The PDK used here is IHP SG13G2 with a modified .lib file: the timing, capacitance and power values were changed, while the .lef, .gds and wire RC files are unchanged. All results below are for the modified .lib, and differ from what the original PDK gives.

==> src/rtl/multi_digit_timer.sv <==
// N-digit BCD up/down timer with per-digit wrap limits, preset load,
// start/stop control and per-digit active-high 7-segment decode.
module multi_digit_timer #(
    parameter int unsigned               NUM_DIGITS   = 4,
    parameter logic [4*NUM_DIGITS-1:0]   DIGIT_LIMITS = 16'h5959
) (
    input  logic                    clk,
    input  logic                    rst,
    input  logic                    tick,
    input  logic                    mode_down,
    input  logic                    start,
    input  logic                    stop,
    input  logic                    load,
    input  logic [4*NUM_DIGITS-1:0] load_value,
    output logic [4*NUM_DIGITS-1:0] digits,
    output logic [8*NUM_DIGITS-1:0] hex_display,
    output logic                    running,
    output logic                    done,
    output logic                    carry_out
);

    typedef enum logic [1:0] {
        IDLE = 2'd0,
        RUN  = 2'd1,
        DONE = 2'd2
    } state_t;

    state_t                    state, state_next;
    logic [4*NUM_DIGITS-1:0]   digits_next;
    logic                      done_next;
    logic                      carry_next;
    logic                      borrow;
    logic                      carry;

    function automatic logic [7:0] seg7(input logic [3:0] v);
        case (v)
            4'd0:    seg7 = 8'b11111100;
            4'd1:    seg7 = 8'b01100000;
            4'd2:    seg7 = 8'b11011010;
            4'd3:    seg7 = 8'b11110010;
            4'd4:    seg7 = 8'b01100110;
            4'd5:    seg7 = 8'b10110110;
            4'd6:    seg7 = 8'b10111110;
            4'd7:    seg7 = 8'b11100000;
            4'd8:    seg7 = 8'b11111110;
            4'd9:    seg7 = 8'b11110110;
            default: seg7 = 8'b00000010;
        endcase
    endfunction

    always_comb begin
        state_next  = state;
        digits_next = digits;
        done_next   = 1'b0;
        carry_next  = 1'b0;
        borrow      = 1'b0;
        carry       = 1'b0;
        if (load) begin
            state_next = IDLE;
            for (int unsigned i = 0; i < NUM_DIGITS; i++) begin
                if (load_value[4*i +: 4] > DIGIT_LIMITS[4*i +: 4])
                    digits_next[4*i +: 4] = DIGIT_LIMITS[4*i +: 4];
                else
                    digits_next[4*i +: 4] = load_value[4*i +: 4];
            end
        end else begin
            case (state)
                IDLE: if (start) state_next = RUN;
                RUN: begin
                    if (stop) begin
                        state_next = IDLE;
                    end else if (tick) begin
                        if (mode_down) begin
                            // Zero before the tick means the countdown already expired.
                            if (digits == '0) begin
                                state_next = DONE;
                                done_next  = 1'b1;
                            end else begin
                                borrow = 1'b1;
                                for (int unsigned i = 0; i < NUM_DIGITS; i++) begin
                                    if (borrow) begin
                                        if (digits_next[4*i +: 4] == 4'd0) begin
                                            digits_next[4*i +: 4] = DIGIT_LIMITS[4*i +: 4];
                                        end else begin
                                            digits_next[4*i +: 4] = digits_next[4*i +: 4] - 4'd1;
                                            borrow = 1'b0;
                                        end
                                    end
                                end
                                if (digits_next == '0) begin
                                    state_next = DONE;
                                    done_next  = 1'b1;
                                end
                            end
                        end else begin
                            carry = 1'b1;
                            for (int unsigned i = 0; i < NUM_DIGITS; i++) begin
                                if (carry) begin
                                    if (digits_next[4*i +: 4] >= DIGIT_LIMITS[4*i +: 4]) begin
                                        digits_next[4*i +: 4] = 4'd0;
                                    end else begin
                                        digits_next[4*i +: 4] = digits_next[4*i +: 4] + 4'd1;
                                        carry = 1'b0;
                                    end
                                end
                            end
                            carry_next = carry;
                        end
                    end
                end
                DONE:    ;
                default: state_next = IDLE;
            endcase
        end
    end

    always_ff @(posedge clk or posedge rst) begin
        if (rst) begin
            state     <= IDLE;
            digits    <= '0;
            done      <= 1'b0;
            carry_out <= 1'b0;
            running   <= 1'b0;
        end else begin
            state     <= state_next;
            digits    <= digits_next;
            done      <= done_next;
            carry_out <= carry_next;
            running   <= (state_next == RUN);
        end
    end

    always_comb begin
        hex_display = '0;
        for (int unsigned i = 0; i < NUM_DIGITS; i++)
            hex_display[8*i +: 8] = seg7(digits[4*i +: 4]);
    end

endmodule

==> config.mk <==
export PLATFORM = ihp-sg13g2
export DESIGN_NAME = multi_digit_timer
export DESIGN_NICKNAME = d
export VERILOG_FILES = /design/src/rtl/multi_digit_timer.sv
export SDC_FILE = /design/constraint.sdc
export NUM_CORES = 1
export LEC_CHECK = 0
export BUFFER_PORTS_ARGS = -buffer_cell sg13g2_buf_2
export CAP_MARGIN = 20
export CORE_ASPECT_RATIO = 1.4
export CORE_UTILIZATION = 30
export CTS_CLUSTER_SIZE = 7
export DETAILED_ROUTE_END_ITERATION = 8
export LIB_FILES = /design/modified/sg13g2_stdcell_typ_1p20V_25C.lib
export PLACE_DENSITY_LB_ADDON = 0.25
export SYNTH_ARGS = -nofsm -noshare
export SYNTH_HDL_FRONTEND = slang
export SYNTH_SLANG_ARGS = --single-unit
==> constraint.sdc <==
create_clock -name clk -period 1.2 [get_ports clk]
set_clock_uncertainty 0.1 [all_clocks]
set_input_delay 0.06 -clock clk [delete_from_list [all_inputs] [get_ports clk]]
set_output_delay 0.06 -clock clk [all_outputs]
set_load 0.1 [all_outputs]
==> ihp-sg13g2_excerpts/config.mk <==
# Some lines of ihp-sg13g2/config.mk
# The design's config.mk overrides what is set with ?=.
export DONT_USE_CELLS += \
sg13g2_lgcp_1 \
sg13g2_sighold \
sg13g2_slgcp_1 \
sg13g2_dfrbp_2
export IO_PLACER_V ?= Metal2
export IO_PLACER_H ?= Metal3
export CORE_MARGIN ?= 17.5
export PLACE_DENSITY ?= 0.65
export MIN_ROUTING_LAYER    ?= Metal2
export MAX_ROUTING_LAYER    ?= Metal5
==> ihp-sg13g2_excerpts/tech.lef <==
# Some lines of ihp-sg13g2/lef/sg13g2_tech.lef
LAYER Metal2
  TYPE ROUTING ;
  DIRECTION VERTICAL ;
  PITCH 0.48 ;
  WIDTH 0.20 ;
END Metal2
LAYER Metal3
  TYPE ROUTING ;
  DIRECTION HORIZONTAL ;
  PITCH 0.42 ;
  WIDTH 0.20 ;
END Metal3
LAYER Metal4
  TYPE ROUTING ;
  DIRECTION VERTICAL ;
  PITCH 0.48 ;
  WIDTH 0.20 ;
END Metal4
LAYER Metal5
  TYPE ROUTING ;
  DIRECTION HORIZONTAL ;
  PITCH 0.42 ;
  WIDTH 0.20 ;
END Metal5
# Some lines of ihp-sg13g2/lef/sg13g2_stdcell.lef
SITE CoreSite
  CLASS CORE ;
  SIZE 0.48 BY 3.78 ;
END CoreSite
==> ihp-sg13g2_excerpts/setRC.tcl <==
# Some lines of ihp-sg13g2/setRC.tcl
# Resistance in kohm and capacitance in pF, per um of wire. Final timing uses extracted values instead.
set_layer_rc -layer Metal2 -resistance 2.53519E-03 -capacitance 1.69121E-04
set_layer_rc -layer Metal3 -resistance 1.54329E-03 -capacitance 1.82832E-04
set_layer_rc -layer Metal4 -resistance 6.31424E-04 -capacitance 1.66454E-04
set_layer_rc -layer Metal5 -resistance 6.84051E-04 -capacitance 8.57431E-05
set_wire_rc -signal -resistance 2.07259E-03 -capacitance 1.73072E-04
set_wire_rc -clock -resistance 2.48603E-03 -capacitance 1.44812E-04
==> ihp-sg13g2_excerpts/modified/cells.lib <==
/* modified .lib (not the original values) */
/* An excerpt, not the whole library; the values are the modified ones that the flow read. It holds,
   for a selection of cell families, the type with the most instances after synthesis of run 1. Some
   cells of the worst setup path after layout of run 1 are included. Some of that path's arcs have
   their delay table, with only the index points near the path's slews and loads. The other tables
   are samples, cut to their first index points. Other cells, attributes and tables are omitted. */
/* /design/modified/sg13g2_stdcell_typ_1p20V_25C.lib (modified) */
library (sg13g2_stdcell_typ_1p20V_25C) {
  delay_model : table_lookup;
  capacitive_load_unit (1,pf);
  leakage_power_unit : "1pW";
  time_unit : "1ns";
  voltage_unit : "1V";
  nom_voltage : 1.2;
  power_lut_template (POWER_7x7ds1) {
    variable_1 : input_transition_time;
    variable_2 : total_output_net_capacitance;
  }
  lu_table_template (TIMING_DELAY_7x7ds1) {
    variable_1 : input_net_transition;
    variable_2 : total_output_net_capacitance;
  }
  power_lut_template (passive_POWER_7x1ds1) {
    variable_1 : input_transition_time;
  }
  cell (sg13g2_a21oi_1) {
    area : 9.072;
    cell_leakage_power : 109.898;
    pin (Y) {
      direction : "output";
      function : "!((A1*A2)+B1)";
      timing () {
        related_pin : "A2";
        timing_sense : negative_unate;
        timing_type : combinational;
        cell_rise (TIMING_DELAY_7x7ds1) {
          index_1 ("0.0186, 0.0966, 0.174");
          index_2 ("0.001, 0.0234");
          values ( \
            "0.0401102, 0.136109", \
            "0.0606809, 0.160335", \
            "0.0730993, 0.180657" \
          );
        }
      }
    }
    pin (A1) {
      direction : "input";
      capacitance : 0.00346601;
    }
    pin (A2) {
      direction : "input";
      capacitance : 0.00350691;
    }
    pin (B1) {
      direction : "input";
      capacitance : 0.00331003;
    }
  }
  cell (sg13g2_and2_1) {
    area : 9.072;
    cell_leakage_power : 114.216;
    pin (X) {
      direction : "output";
      function : "(A*B)";
    }
    pin (A) {
      direction : "input";
      capacitance : 0.00277139;
    }
    pin (B) {
      direction : "input";
      capacitance : 0.00276437;
    }
  }
  cell (sg13g2_and4_2) {
    area : 16.3296;
    pin (X) {
      direction : "output";
      function : "(A*B*C*D)";
      timing () {
        related_pin : "C";
        timing_sense : positive_unate;
        timing_type : combinational;
        cell_rise (TIMING_DELAY_7x7ds1) {
          index_1 ("0.0186, 0.0966, 0.174, 0.3294");
          index_2 ("0.001, 0.0468");
          values ( \
            "0.082051, 0.131405", \
            "0.0965515, 0.146269", \
            "0.108266, 0.158558", \
            "0.127364, 0.179264" \
          );
        }
      }
    }
    pin (A) {
      direction : "input";
      capacitance : 0.0025873;
    }
    pin (B) {
      direction : "input";
      capacitance : 0.00271691;
    }
    pin (C) {
      direction : "input";
      capacitance : 0.00271453;
    }
    pin (D) {
      direction : "input";
      capacitance : 0.00272184;
    }
  }
  cell (sg13g2_buf_1) {
    area : 7.2576;
    cell_leakage_power : 69.4997;
    pin (X) {
      direction : "output";
      function : "A";
    }
    pin (A) {
      direction : "input";
      capacitance : 0.002535;
    }
  }
  cell (sg13g2_dfrbpq_1) {
    area : 48.9888;
    cell_leakage_power : 423.728;
    pin (Q) {
      direction : "output";
      function : "IQ";
    }
    pin (CLK) {
      direction : "input";
      capacitance : 0.00326822;
      internal_power () {
        rise_power (passive_POWER_7x1ds1) {
          index_1 ("0.0186, 0.0966, 0.174");
          values ( \
            "0.0161283, 0.0155643, 0.0156029" \
          );
        }
      }
    }
    pin (D) {
      direction : "input";
      capacitance : 0.00167515;
    }
    pin (RESET_B) {
      direction : "input";
      capacitance : 0.00600226;
    }
    ff (IQ,IQN) {
      clear : "RESET_B'";
      clocked_on : "CLK";
      next_state : "D";
    }
  }
  cell (sg13g2_dfrbpq_2) {
    area : 50.8032;
    pin (Q) {
      direction : "output";
      function : "IQ";
      timing () {
        related_pin : "CLK";
        timing_sense : non_unate;
        timing_type : rising_edge;
        cell_fall (TIMING_DELAY_7x7ds1) {
          index_1 ("0.0186, 0.0966");
          index_2 ("0.001, 0.0468, 0.078");
          values ( \
            "0.14678, 0.201669, 0.232521", \
            "0.179848, 0.234673, 0.265558" \
          );
        }
      }
    }
    pin (CLK) {
      direction : "input";
      capacitance : 0.00327929;
    }
    pin (D) {
      direction : "input";
      capacitance : 0.00167947;
    }
    pin (RESET_B) {
      direction : "input";
      capacitance : 0.00605425;
    }
    ff (IQ,IQN) {
      clear : "RESET_B'";
      clocked_on : "CLK";
      next_state : "D";
    }
  }
  cell (sg13g2_dlygate4sd3_1) {
    area : 16.3296;
    pin (X) {
      direction : "output";
      function : "A";
      timing () {
        related_pin : "A";
        timing_sense : positive_unate;
        timing_type : combinational;
        cell_fall (TIMING_DELAY_7x7ds1) {
          index_1 ("0.0186, 0.0966");
          index_2 ("0.001, 0.0234, 0.039");
          values ( \
            "0.190233, 0.231638, 0.252559", \
            "0.2131, 0.254492, 0.275139" \
          );
        }
      }
    }
    pin (A) {
      direction : "input";
      capacitance : 0.00168196;
    }
  }
  cell (sg13g2_inv_1) {
    area : 5.4432;
    cell_leakage_power : 69.3035;
    pin (Y) {
      direction : "output";
      function : "!(A)";
      timing () {
        related_pin : "A";
        timing_sense : negative_unate;
        timing_type : combinational;
        cell_rise (TIMING_DELAY_7x7ds1) {
          index_1 ("0.0186, 0.0966, 0.174");
          index_2 ("0.001, 0.0234, 0.039");
          values ( \
            "0.010488, 0.0432974, 0.0653499", \
            "0.020315, 0.0649633, 0.0878944", \
            "0.0252242, 0.0821253, 0.107731" \
          );
        }
      }
    }
    pin (A) {
      direction : "input";
      capacitance : 0.0031542;
    }
  }
  cell (sg13g2_mux2_1) {
    area : 18.144;
    cell_leakage_power : 290.68;
    pin (X) {
      direction : "output";
      function : "(!S*A0)+(S*A1)";
      timing () {
        related_pin : "A0";
        timing_sense : positive_unate;
        timing_type : combinational;
        cell_rise (TIMING_DELAY_7x7ds1) {
          index_1 ("0.0186, 0.0966, 0.174");
          index_2 ("0.001, 0.0234, 0.039");
          values ( \
            "0.0692086, 0.131073, 0.169959", \
            "0.100319, 0.162475, 0.201445", \
            "0.121489, 0.184428, 0.223523" \
          );
        }
      }
    }
    pin (A0) {
      direction : "input";
      capacitance : 0.00386496;
    }
    pin (A1) {
      direction : "input";
      capacitance : 0.00400961;
    }
    pin (S) {
      direction : "input";
      capacitance : 0.00701993;
    }
  }
  cell (sg13g2_nand2_1) {
    area : 7.2576;
    cell_leakage_power : 103.994;
    pin (Y) {
      direction : "output";
      function : "!(A*B)";
      timing () {
        related_pin : "A";
        timing_sense : negative_unate;
        timing_type : combinational;
        cell_rise (TIMING_DELAY_7x7ds1) {
          index_1 ("0.0186, 0.0966");
          index_2 ("0.001, 0.0234, 0.039");
          values ( \
            "0.0156754, 0.0599336, 0.0897662", \
            "0.0301569, 0.089364, 0.120261" \
          );
        }
      }
    }
    pin (A) {
      direction : "input";
      capacitance : 0.00354969;
    }
    pin (B) {
      direction : "input";
      capacitance : 0.00366309;
    }
  }
  cell (sg13g2_nor2_1) {
    area : 7.2576;
    cell_leakage_power : 88.7281;
    pin (Y) {
      direction : "output";
      function : "!(A+B)";
      timing () {
        related_pin : "B";
        timing_sense : negative_unate;
        timing_type : combinational;
        cell_fall (TIMING_DELAY_7x7ds1) {
          index_1 ("0.0186, 0.0966");
          index_2 ("0.001, 0.0234");
          values ( \
            "0.0111887, 0.0376077", \
            "0.0220302, 0.0610883" \
          );
        }
      }
      internal_power () {
        related_pin : "B";
        rise_power (POWER_7x7ds1) {
          index_1 ("0.0186, 0.0966, 0.174");
          index_2 ("0.001, 0.0234, 0.039");
          values ( \
            "0.0027482, 0.00326222, 0.00326531", \
            "0.00264557, 0.00295059, 0.00299429", \
            "0.00283515, 0.00292338, 0.0029468" \
          );
        }
      }
    }
    pin (A) {
      direction : "input";
      capacitance : 0.00307109;
    }
    pin (B) {
      direction : "input";
      capacitance : 0.00294825;
    }
  }
  cell (sg13g2_nor4_1) {
    area : 10.8864;
    pin (Y) {
      direction : "output";
      function : "!(A+B+C+D)";
      timing () {
        related_pin : "A";
        timing_sense : negative_unate;
        timing_type : combinational;
        cell_rise (TIMING_DELAY_7x7ds1) {
          index_1 ("0.0186, 0.0966");
          index_2 ("0.001, 0.0234");
          values ( \
            "0.0590937, 0.195127", \
            "0.0719921, 0.208423" \
          );
        }
      }
    }
    pin (A) {
      direction : "input";
      capacitance : 0.00301662;
    }
    pin (B) {
      direction : "input";
      capacitance : 0.00303303;
    }
    pin (C) {
      direction : "input";
      capacitance : 0.00300205;
    }
    pin (D) {
      direction : "input";
      capacitance : 0.00286092;
    }
  }
  cell (sg13g2_o21ai_1) {
    area : 9.072;
    cell_leakage_power : 141.837;
    pin (Y) {
      direction : "output";
      function : "!((A1+A2)*B1)";
      timing () {
        related_pin : "A1";
        timing_sense : negative_unate;
        timing_type : combinational;
        cell_rise (TIMING_DELAY_7x7ds1) {
          index_1 ("0.0186, 0.0966");
          index_2 ("0.001, 0.0234");
          values ( \
            "0.0494627, 0.165484", \
            "0.0705577, 0.189464" \
          );
        }
      }
      internal_power () {
        related_pin : "B1";
        rise_power (POWER_7x7ds1) {
          index_1 ("0.0186, 0.0966, 0.174");
          index_2 ("0.001, 0.0234, 0.039");
          values ( \
            "0.0017434, 0.00227209, 0.00226424", \
            "0.00158552, 0.00202911, 0.00206923", \
            "0.00173816, 0.0018802, 0.00202057" \
          );
        }
      }
    }
    pin (A1) {
      direction : "input";
      capacitance : 0.00475389;
    }
    pin (A2) {
      direction : "input";
      capacitance : 0.00471025;
    }
    pin (B1) {
      direction : "input";
      capacitance : 0.00452558;
    }
  }
  cell (sg13g2_or2_1) {
    area : 9.072;
    cell_leakage_power : 88.4691;
    pin (X) {
      direction : "output";
      function : "(A+B)";
    }
    pin (A) {
      direction : "input";
      capacitance : 0.00239469;
    }
    pin (B) {
      direction : "input";
      capacitance : 0.00222821;
    }
  }
  cell (sg13g2_or4_1) {
    area : 14.5152;
    pin (X) {
      direction : "output";
      function : "(A+B+C+D)";
      timing () {
        related_pin : "C";
        timing_sense : positive_unate;
        timing_type : combinational;
        cell_fall (TIMING_DELAY_7x7ds1) {
          index_1 ("0.0186, 0.0966");
          index_2 ("0.001, 0.0234, 0.039");
          values ( \
            "0.142965, 0.217474, 0.253418", \
            "0.165004, 0.240063, 0.27586" \
          );
        }
      }
    }
    pin (A) {
      direction : "input";
      capacitance : 0.00251021;
    }
    pin (B) {
      direction : "input";
      capacitance : 0.00242224;
    }
    pin (C) {
      direction : "input";
      capacitance : 0.00239046;
    }
    pin (D) {
      direction : "input";
      capacitance : 0.00231082;
    }
  }
  cell (sg13g2_tielo) {
    area : 7.2576;
    cell_leakage_power : 63.0543;
    pin (L_LO) {
      direction : "output";
      function : "0";
    }
  }
  cell (sg13g2_xor2_1) {
    area : 14.5152;
    cell_leakage_power : 147.854;
    pin (X) {
      direction : "output";
      function : "(A^B)";
      timing () {
        related_pin : "A";
        timing_sense : non_unate;
        timing_type : combinational;
        cell_rise (TIMING_DELAY_7x7ds1) {
          index_1 ("0.0186, 0.0966");
          index_2 ("0.001, 0.0234, 0.039");
          values ( \
            "0.0452192, 0.146814, 0.216395", \
            "0.0672515, 0.172301, 0.242109" \
          );
        }
      }
    }
    pin (A) {
      direction : "input";
      capacitance : 0.00712413;
    }
    pin (B) {
      direction : "input";
      capacitance : 0.00636816;
    }
  }
}
# results with the modified .lib
Use of the excerpt's cells after synthesis of run 1

Cells by type:

| cell type        | count | area (sq um) |
|---|---|---|
| o21ai_1          | 49    | 444.5 |
| nor2_1           | 40    | 290.3 |
| a21oi_1          | 30    | 272.2 |
| nand2_1          | 25    | 181.4 |
| buf_1            | 24    | 174.2 |
| dfrbpq_1         | 20    | 979.8 |
| inv_1            | 13    | 70.8 |
| and2_1           | 9     | 81.6 |
| or2_1            | 8     | 72.6 |
| mux2_1           | 3     | 54.4 |
| nor4_1           | 3     | 32.7 |
| xor2_1           | 2     | 29.0 |
| or4_1            | 1     | 14.5 |
| tielo            | 1     | 7.3 |
| other types (17) | 94    | 1,077.5 |
| total            | 322   | 3,782.8 |

Cell delays on the worst setup path of the routed design of run 1

With extracted wires. A load is pins plus wire; the timer also models wire resistance, so a delay can differ from the table's value at that load.

Path kind: register to register
Clock arrival at the launching flip-flop: 0.0958 ns

Arcs:

| cell type     | pins     | edge in and out | wire delay to the input (ns) | input slew (ns) | load (pF) | cell delay (ns) | arrival at the output (ns) |
|---|---|---|---|---|---|---|---|
| dfrbpq_2      | CLK to Q | rise to fall    | 0.0000                       | 0.0230          | 0.0398    | 0.1948          | 0.2906 |
| nor4_1        | A to Y   | fall to rise    | 0.0005                       | 0.0648          | 0.0090    | 0.1154          | 0.4064 |
| and4_2        | C to X   | rise to rise    | 0.0000                       | 0.1044          | 0.0375    | 0.1368          | 0.5433 |
| nor2_1        | B to Y   | rise to fall    | 0.0003                       | 0.0559          | 0.0031    | 0.0195          | 0.5632 |
| or4_1         | C to X   | fall to fall    | 0.0000                       | 0.0138          | 0.0175    | 0.1962          | 0.7594 |
| a21oi_1       | A2 to Y  | fall to rise    | 0.0004                       | 0.0778          | 0.0040    | 0.0687          | 0.8285 |
| nor4_1        | D to Y   | rise to fall    | 0.0000                       | 0.0459          | 0.0036    | 0.0211          | 0.8496 |
| dlygate4sd3_1 | A to X   | fall to fall    | 0.0000                       | 0.0178          | 0.0034    | 0.1944          | 1.0440 |

Arrival: 1.0441 ns
Required time: 1.0974 ns
Setup slack: 0.0533 ns

# results with the modified .lib
==> impl_metrics.ini, run 1 <==
[run_status]
status = finished, final reports clean

[global_route]
grt_pass1_vias = 2456
grt_antenna_before_repair = 0
grt_pass1_wl_um = 16500
grt_max_degree = 9
track_usage = 0.0655
grt.overflow.total = 0

[timing]
tightest_slew_ns = 0.329
whs_ns = 0.0199
setup_viol = 0
maxSlewHeadroom = 0.869
rsz0062_at_grt = no
setup_ws_ns = 0.0533
finalMaxSlewViolations = 0
period_needed_ns = 1.15
hold_viol_final = 0
min_period_over_period = 0.956
drv_fanout = 0
fmax_mhz = 872

[flow_run]
max_cap_viol_count = 0

[die]
die_h_um = 168
die_w_um = 130
core_um2 = 12200
tapCellCount = 0
io_pins = 74
die_area_um2 = 21800
start_util = 0.311
floorplan.rows = 34

[drt]
viasPerCell = 6.35
drt-pass1-iter-count = 4
vias = 2583
remaining_drc_errors = 0
wl_um = 10500
ant_nets = 0
drt_iter0_markers = 154
avgRoutedWirePerCell_um = 25.7

[cells_and_area]
drive_gt1_frac = 0.248
layout.nets = 430
final_cell_area_um2 = 4590
n_fill_cell = 854
areaGrowthSynthToFinish_pct = 21.2
n_antenna_cell = 0

[worst_setup_path]
arrival_ns = 1.04
reg2regPathDepth = 7
path_depth = 7
cp_slowest_stage_delay_ns = 0.20
slowest_stage = or4_1
cp-end-kind = flip-flop
crit_top_cell = nor4_1
crit_fanout = 8
path_buf_inv = 1
r2r_slack_ns = 0.05
startpoint = digits[6]
critical_path.top_delay_family = simple AND/OR/NAND/NOR gates
crit_path_cell_trace = nor4_1 > and4_2 > nor2_1 > or4_1 > a21oi_1 > nor4_1 > dlygate4sd3_1
rr_endpoint = running
timing.rr.start = digits[6]
required_ns = 1.10
critical_path.endpoint = running
worstSetupPathType = flip-flop to flip-flop
critPathLaunchType = flip-flop

[logic_synthesis]
synthCells = 322
synth_cell_types = 31
yosys_warnings = 1
synth_top_area_share = 0.259
synth_ff_type = dfrbpq_1
netlist_area_um2 = 3780
yosysTopAreaCell = dfrbpq_1
synth_area_leaders = dfrbpq_1 26%, o21ai_1 12%, nor2_1 7.7%
seq_area_frac_synth = 0.259
ys_ff_latch = 20
postSynthAreaPerCell_um2 = 11.7
synthTopCellsByCount = 49 x o21ai_1, 40 x nor2_1, 30 x a21oi_1
yosysMostFrequentCell = o21ai_1

[pwr]
leakage_nw = 511
switching_share = 0.527
ir_drop_mv = 9.24
intPower_w = 0.00237
power_density_nw_per_um2 = 1100
p_comb_frac = 0.604
share_seq_of_total_power = 0.333
power_w = 0.00502
power.share.clock = 0.063
power_switching_w = 0.00265

[clocking]
cts_max_level = 2
clk_path_buf_depth = 2
clockRootBuffer = buf_4
cts_setup_buffers = 0
clk_pin_slew_ns = 0.02
cts_tree = built
clkSinkCount = 20
cts_buffers = 5
insertion_delay_ns = 0.10

[placed_design]
io_buffers = 69
hpwlAfterDp_um = 8570
pre_cts_ws_ns = 0.182
gp_congestion = 0.509
placed_cell_area_um2 = 4440

[min_path]
worstHoldPathType = primary input to flip-flop
[how the worst min path moves through the flow]
stage / startpoint / endpoint / slack (ns) / cells after the start
floorplan: stop / running / 0.05 / 3
global placement: load / running / 0.07 / 2
detailed placement: load / running / 0.07 / 2
CTS: load_value[3] / digits[0] / 0.01 / 3
global route: load_value[3] / digits[0] / 0.01 / 3
finish: load_value[3] / digits[0] / 0.02 / 3
[cell type report]
cell class                 count  area, um^2  share of cell area
clock buffer                   7        87.1              0.0190
inverter                      13        72.6              0.0158
multi-input combinational    256        2460               0.536
sequential                    20        1010               0.220
tie                            4        29.0             0.00633
timing repair buffer         107         929               0.203
[repair_timing]
action	4_1_cts	5_1_grt
hold buffers	3	0
gates resized for setup	0	2
endpoints found under the setup margin	0	1
endpoints found under the hold margin	2	0
[layout by cell type, fill, tap and decap left out, drive strengths merged, types with 3 or more instances in the layout]
cell type,n
dlygate4sd3,3
a221oi,17
or2,8
nand2b,9
nor4,4
and2,9
inv,13
mux2,3
tielo,4
buf,111
nor3,15
a21o,10
dfrbpq,20
nand2,27
nor2b,11
a21oi,30
o21ai,49
nand3,9
a22oi,6
nor2,40
[state kept, by name, indices dropped and copies added, names as in the netlist]
signal / cells
done: 1
digits: 16
running: 1
state: 1
carry_out: 1
[logic make-up after synthesis]
| family | share of synthesized area |
|---|---|
| AND/OR/NAND/NOR | 0.313 |
| AO/OA/AOI/OAI | 0.305 |
| buffers and inverters | 0.0950 |
| flip-flops | 0.259 |
| XOR/XNOR | 0.0115 |
| multiplexers | 0.0144 |
| other | 0.00192 |
[layer usage]
metal | wire, um | track usage
Metal2 | 5850 | 0.183
Metal3 | 4270 | 0.0914
Metal4 | 308 | 0
Metal5 | 22 | 0
[stage by stage]
| stage | cells | util | TNS [ns] |
|---|---|---|---|
| floorplan | 325 | - | -1.26 |
| global placement | 397 | 0.365 | 0 |
| detailed placement | 397 | 0.365 | 0 |
| CTS | 407 | 0.377 | 0 |
| global route | 407 | 0.377 | 0 |
| finish | 407 | 0.377 | 0 |
[worst reg2reg max path, stage delays in order, from the launching register on]
cell and delay (ns):
dfrbpq_2 0.19, nor4_1 0.12, and4_2 0.14, nor2_1 0.02, or4_1 0.20, a21oi_1 0.07, nor4_1 0.02, dlygate4sd3_1 0.19
[power groups by stage]
stage | clock, W | sequential, W | combinational, W
4_1_cts | 0.000333 | 0.00167 | 0.00305
5_1_grt | 0.000357 | 0.00169 | 0.00321
3_3_place_gp | 0 | 0.00167 | 0.00303
6_report | 0.000317 | 0.00167 | 0.00304
2_1_floorplan | 0 | 0.00200 | 0.00228
3_5_place_dp | 0 | 0.00168 | 0.00303
Note: power is estimated with default switching activity, not from simulation.
==> run 2, diff against run 1 <==
--- a/constraint.sdc
+++ b/constraint.sdc
@@ -3,3 +3,3 @@
 set_input_delay 0.06 -clock clk [delete_from_list [all_inputs] [get_ports clk]]
 set_output_delay 0.06 -clock clk [all_outputs]
-set_load 0.1 [all_outputs]
+set_load 0.01 [all_outputs]
# results with the modified .lib
==> run 2 against run 1 <==
  * Non-clock buffer count rose by 6
  * Die area did not move
  * Via count fell by 1.5%
  * Cell count rose by 0.98%
  * Power fell by 30%
  * First-iteration DRC count rose by 68%
  * Critical endpoint is now digits[0]
  * Global-route usage rose by 0.051 points
  * Highest routed layer is now Metal4
  * Register-to-register slack improved by 0.05 ns
  * Critical path depth fell by 1
==> impl_metrics.ini, run 2 (same netlist as run 1, synthesis figures left out) <==
[clocking]
insertion_delay_ns = 0.10
clk_path_buf_depth = 2
cts_buffers = 5
clockRootBuffer = buf_4
clk_pin_slew_ns = 0.02
clkSinkCount = 20
ctsResizeCount = 0
cts_max_level = 2
cts_tree = built

[drt]
viasPerCell = 6.19
avgRoutedWirePerCell_um = 25.8
vias = 2545
remaining_drc_errors = 0
drt-pass1-iter-count = 4
ant_nets = 0
drt_iter0_markers = 258
wl_um = 10600

[cells_and_area]
layout_commonest_cell = buf_2
n_fill_cell = 851
layout.nets = 436
areaGrowthSynthToFinish_pct = 20.6
regMostFlops = digits
mostFrequentLayoutCells = 69 x buf_2, 49 x o21ai_1, 41 x buf_1, 40 x nor2_1, 30 x a21oi_1
finalNonFillerCells = 411
largest_reg_flops = 16
drive_gt1_frac = 0.190
n_antenna_cell = 0

[pwr]
share_seq_of_total_power = 0.457
switching_share = 0.340
power_density_nw_per_um2 = 768
power_switching_w = 0.00119
leakage_nw = 514
power.share.clock = 0.084
intPower_w = 0.00231
p_comb_frac = 0.459
ir_drop_mv = 10.4

[global_route]
grt.overflow.total = 0
grt_antenna_before_repair = 0
grt_pass1_vias = 2523
grt_pass1_wl_um = 16400
track_usage = 0.0660
grt_max_degree = 9

[min_path]
worstHoldPathCells = 4
worstHoldPathType = primary input to flip-flop

[die]
die_area_um2 = 21800
tapCellCount = 0
die_w_um = 130
floorplan.rows = 34
start_util = 0.311
die_h_um = 168
core_um2 = 12200
io_pins = 74

[timing]
rsz0062_at_grt = no
min_period_over_period = 0.915
finalMaxSlewViolations = 0
setup_viol = 0
maxSlewHeadroom = 0.905
drv_fanout = 0
hold_viol_final = 0
tightest_slew_ns = 0.238
period_needed_ns = 1.10
finalSetupTns_ns = 0
fmax_mhz = 910

[worst_setup_path]
reg2regPathDepth = 6
arrival_ns = 1.00
crit_fanout = 8
required_ns = 1.10
cp-end-kind = flip-flop
worstSetupPathType = flip-flop to flip-flop
critPathLaunchType = flip-flop

[placed_design]
dp.cells = 403
gp_congestion = 0.507
io_buffers = 69
hpwlAfterDp_um = 8780

[flow_run]
max_cap_viol_count = 0

[run_status]
status = finished, final reports clean
run 2: path summary, 6_finish.rpt:
check,start,slack (ns),end
min in group asynchronous,rst,0.08,digits[5]
max in group asynchronous,rst,0.75,digits[10]
setup reg to reg,digits[4],0.10,digits[0]
setup / recovery,digits[4],0.10,digits[0]
hold reg to reg,state[1],0.12,running
hold / removal,start,0.02,running
run 2: cell type report:
type	count	area (um^2)	area share
clock buffer	5	72.6	0.0159
inverter	13	70.8	0.0155
multi-input combinational	256	2440	0.534
sequential	20	980	0.215
tie	4	29.0	0.00636
timing repair buffer	113	973	0.213
run 2: what timing repair did:
item                                   CTS  global route
setup buffers                            0             0
hold buffers                             3             0
endpoints found under the hold margin    2             0
run 2: metal layers:
layer	track usage	routed length [um]
Metal5	0	0
Metal3	0.0865	4090
Metal2	0.189	5890
Metal4	0.00259	640
run 2: through the flow:
stage	area [um^2]	utilization	total power [W]	setup slack, ns	hold slack, ns
2_1_floorplan	3800	-	0.00268	0.0300	0.0481
3_3_place_gp	4440	0.365	0.00322	0.173	0.0943
3_5_place_dp	4440	0.365	0.00323	0.151	0.0890
4_1_cts	4560	0.375	0.00353	0.112	0.0175
5_1_grt	4560	0.375	0.00372	0.0378	0.0200
6_report	4560	0.375	0.00350	0.102	0.0225
run 2: power by group through the flow:
stage / Combinational (W) / Sequential [W] / Clock, W
3_5_place_dp: 0.00161 / 0.00161 / 0
5_1_grt: 0.00178 / 0.00162 / 0.000326
2_1_floorplan: 0.00107 / 0.00161 / 0
6_report: 0.00161 / 0.00160 / 0.000294
4_1_cts: 0.00163 / 0.00160 / 0.000302
3_3_place_gp: 0.00161 / 0.00161 / 0
run 2: worst max-delay path, stage by stage (launching register included):
cell	delay, ns
dfrbpq_1	0.21
nor2_1	0.12
and4_1	0.15
a21oi_1	0.10
a21oi_1	0.08
a221oi_1	0.03
dlygate4sd3_1	0.20
==> run 3, diff against run 2 <==
==> constraint.sdc (replaced) <==
create_clock -name clk -period 1.2 [get_ports clk]
set_clock_uncertainty 0.1 [all_clocks]
set_input_delay 0.06 -clock clk [delete_from_list [all_inputs] [get_ports clk]]
set_output_delay 0.06 -clock clk [all_outputs]
set_load 0.02 [all_outputs]
# results with the modified .lib
==> run 3 against run 2 <==
  * Sequential share of layout area up 0.12 points
  * Critical path depth did not move
  * Largest cell class unchanged
  * Sequential cell count is the same
  * Cell area shrank 0.56%
  * Clock power hardly changed
  * Fmax down 0.98%
==> impl_metrics.ini, run 3 (same netlist as run 1, synthesis figures left out) <==
[timing]
finalMaxSlewViolations = 0
period_needed_ns = 1.11
setup_viol = 0
drv_fanout = 0
rsz0062_at_grt = no
setup_ws_ns = 0.0907
fmax_mhz = 901
tightest_slew_ns = 0.227
hold_viol_final = 0
finalSetupTns_ns = 0
maxSlewHeadroom = 0.910
whs_ns = 0.00356
min_period_over_period = 0.924

[worst_setup_path]
critPathLaunchType = flip-flop
crit_fanout = 8
arrival_ns = 1.00
cp-end-kind = flip-flop
reg2regPathDepth = 6
worstSetupPathType = flip-flop to flip-flop
r2r_slack_ns = 0.09
required_ns = 1.09

[die]
die_w_um = 130
io_pins = 74
die_h_um = 168
core_um2 = 12200
die_area_um2 = 21800
tapCellCount = 0
start_util = 0.311
floorplan.rows = 34

[clocking]
clk_pin_slew_ns = 0.02
insertion_delay_ns = 0.10
ctsResizeCount = 0
clkSinkCount = 20
clk_path_buf_depth = 2
clockRootBuffer = buf_4
cts_buffers = 5
cts_max_level = 2
cts_tree = built

[drt]
viasPerCell = 6.17
remaining_drc_errors = 0
avgRoutedWirePerCell_um = 25.3
drt_iter0_markers = 189
wl_metal3_um = 4080
wl_metal2_um = 5910
drt-pass1-iter-count = 4
ant_nets = 0
routed-wl-metal4_um = 382
wl_um = 10400
vias = 2529

[cells_and_area]
drive_gt1_frac = 0.190
layout.nets = 435
regMostFlops = digits
n_antenna_cell = 0
areaGrowthSynthToFinish_pct = 19.9
layout_commonest_cell = buf_2
utilization = 0.373
largest_reg_flops = 16
mostFrequentLayoutCells = 69 x buf_2, 49 x o21ai_1, 42 x buf_1, 40 x nor2_1, 30 x a21oi_1

[global_route]
grt_pass1_wl_um = 16600
grt_pass1_vias = 2538
grt_max_degree = 9
grt_antenna_before_repair = 0
track_usage = 0.0659
grt.overflow.total = 0

[placed_design]
pre_cts_ws_ns = 0.110
io_buffers = 69
gp_congestion = 0.502
hpwlAfterDp_um = 8610

[pwr]
leakage_nw = 512
power_density_nw_per_um2 = 809
ir_drop_mv = 4.95

[flow_run]
max_cap_viol_count = 0

[min_path]
worstHoldPathCells = 3
worstHoldPathType = primary input to flip-flop

[run_status]
status = finished, final reports clean
[run 3: cell count changes in the layout (fill, tap and decap cells not counted), sizes merged]
cell / change
dlygate4sd3: -2
buf: +1
[run 3: report_power, final]
part | total (W) | switching, W | internal (W)
combinational | 0.00179 | 0.00112 | 0.000666
clock | 0.000293 | 0.000163 | 0.000130
sequential | 0.00159 | 0.0000690 | 0.00152
total | 0.00367 | 0.00135 | 0.00231
[run 3: worst max-delay path, stage by stage, from the launching register on]
cell and delay, ns:
dfrbpq_1 0.23, or3_2 0.13, nand2_2 0.04, a221oi_1 0.21, nand2_2 0.15, o21ai_1 0.10, o21ai_1 0.04
[run 3: cell type report]
class	count	area, um^2
Fill cell	870	7620
Inverter	13	70.8
Multi-Input combinational cell	256	2440
Tie cell	4	29.0
Timing Repair Buffer	112	947
Clock buffer	5	72.6
Sequential cell	20	980
[run 3: routing by layer]
| metal | global-route usage | part of all wire |
|---|---|---|
| Metal2 | 0.190 | 0.57 |
| Metal3 | 0.0879 | 0.39 |
| Metal4 | 0 | 0.037 |
| Metal5 | 0 | 0 |
[run 3: path summary, 6_finish.rpt]
path,from,endpoint
setup / recovery,digits[2],digits[11]
hold reg to reg,state[1],running
max in group asynchronous,rst,digits[12]
setup reg to reg,digits[2],digits[11]
hold / removal,load_value[0],digits[0]
min in group asynchronous,rst,digits[4]
[run 3: through the flow]
| step | instances | cell area [um^2] | power, W |
|---|---|---|---|
| 3_3_place_gp | 404 | 4450 | 0.00338 |
| 3_5_place_dp | 404 | 4450 | 0.00339 |
| 2_1_floorplan | 325 | 3800 | 0.00284 |
| 5_1_grt | 410 | 4540 | 0.00390 |
| 4_1_cts | 410 | 4540 | 0.00369 |
| 6_report | 410 | 4540 | 0.00367 |
[run 3: timing repair]
action	4_1_cts	5_1_grt
endpoints found under the hold margin	1	0
setup buffers	0	0
hold buffers	1	0
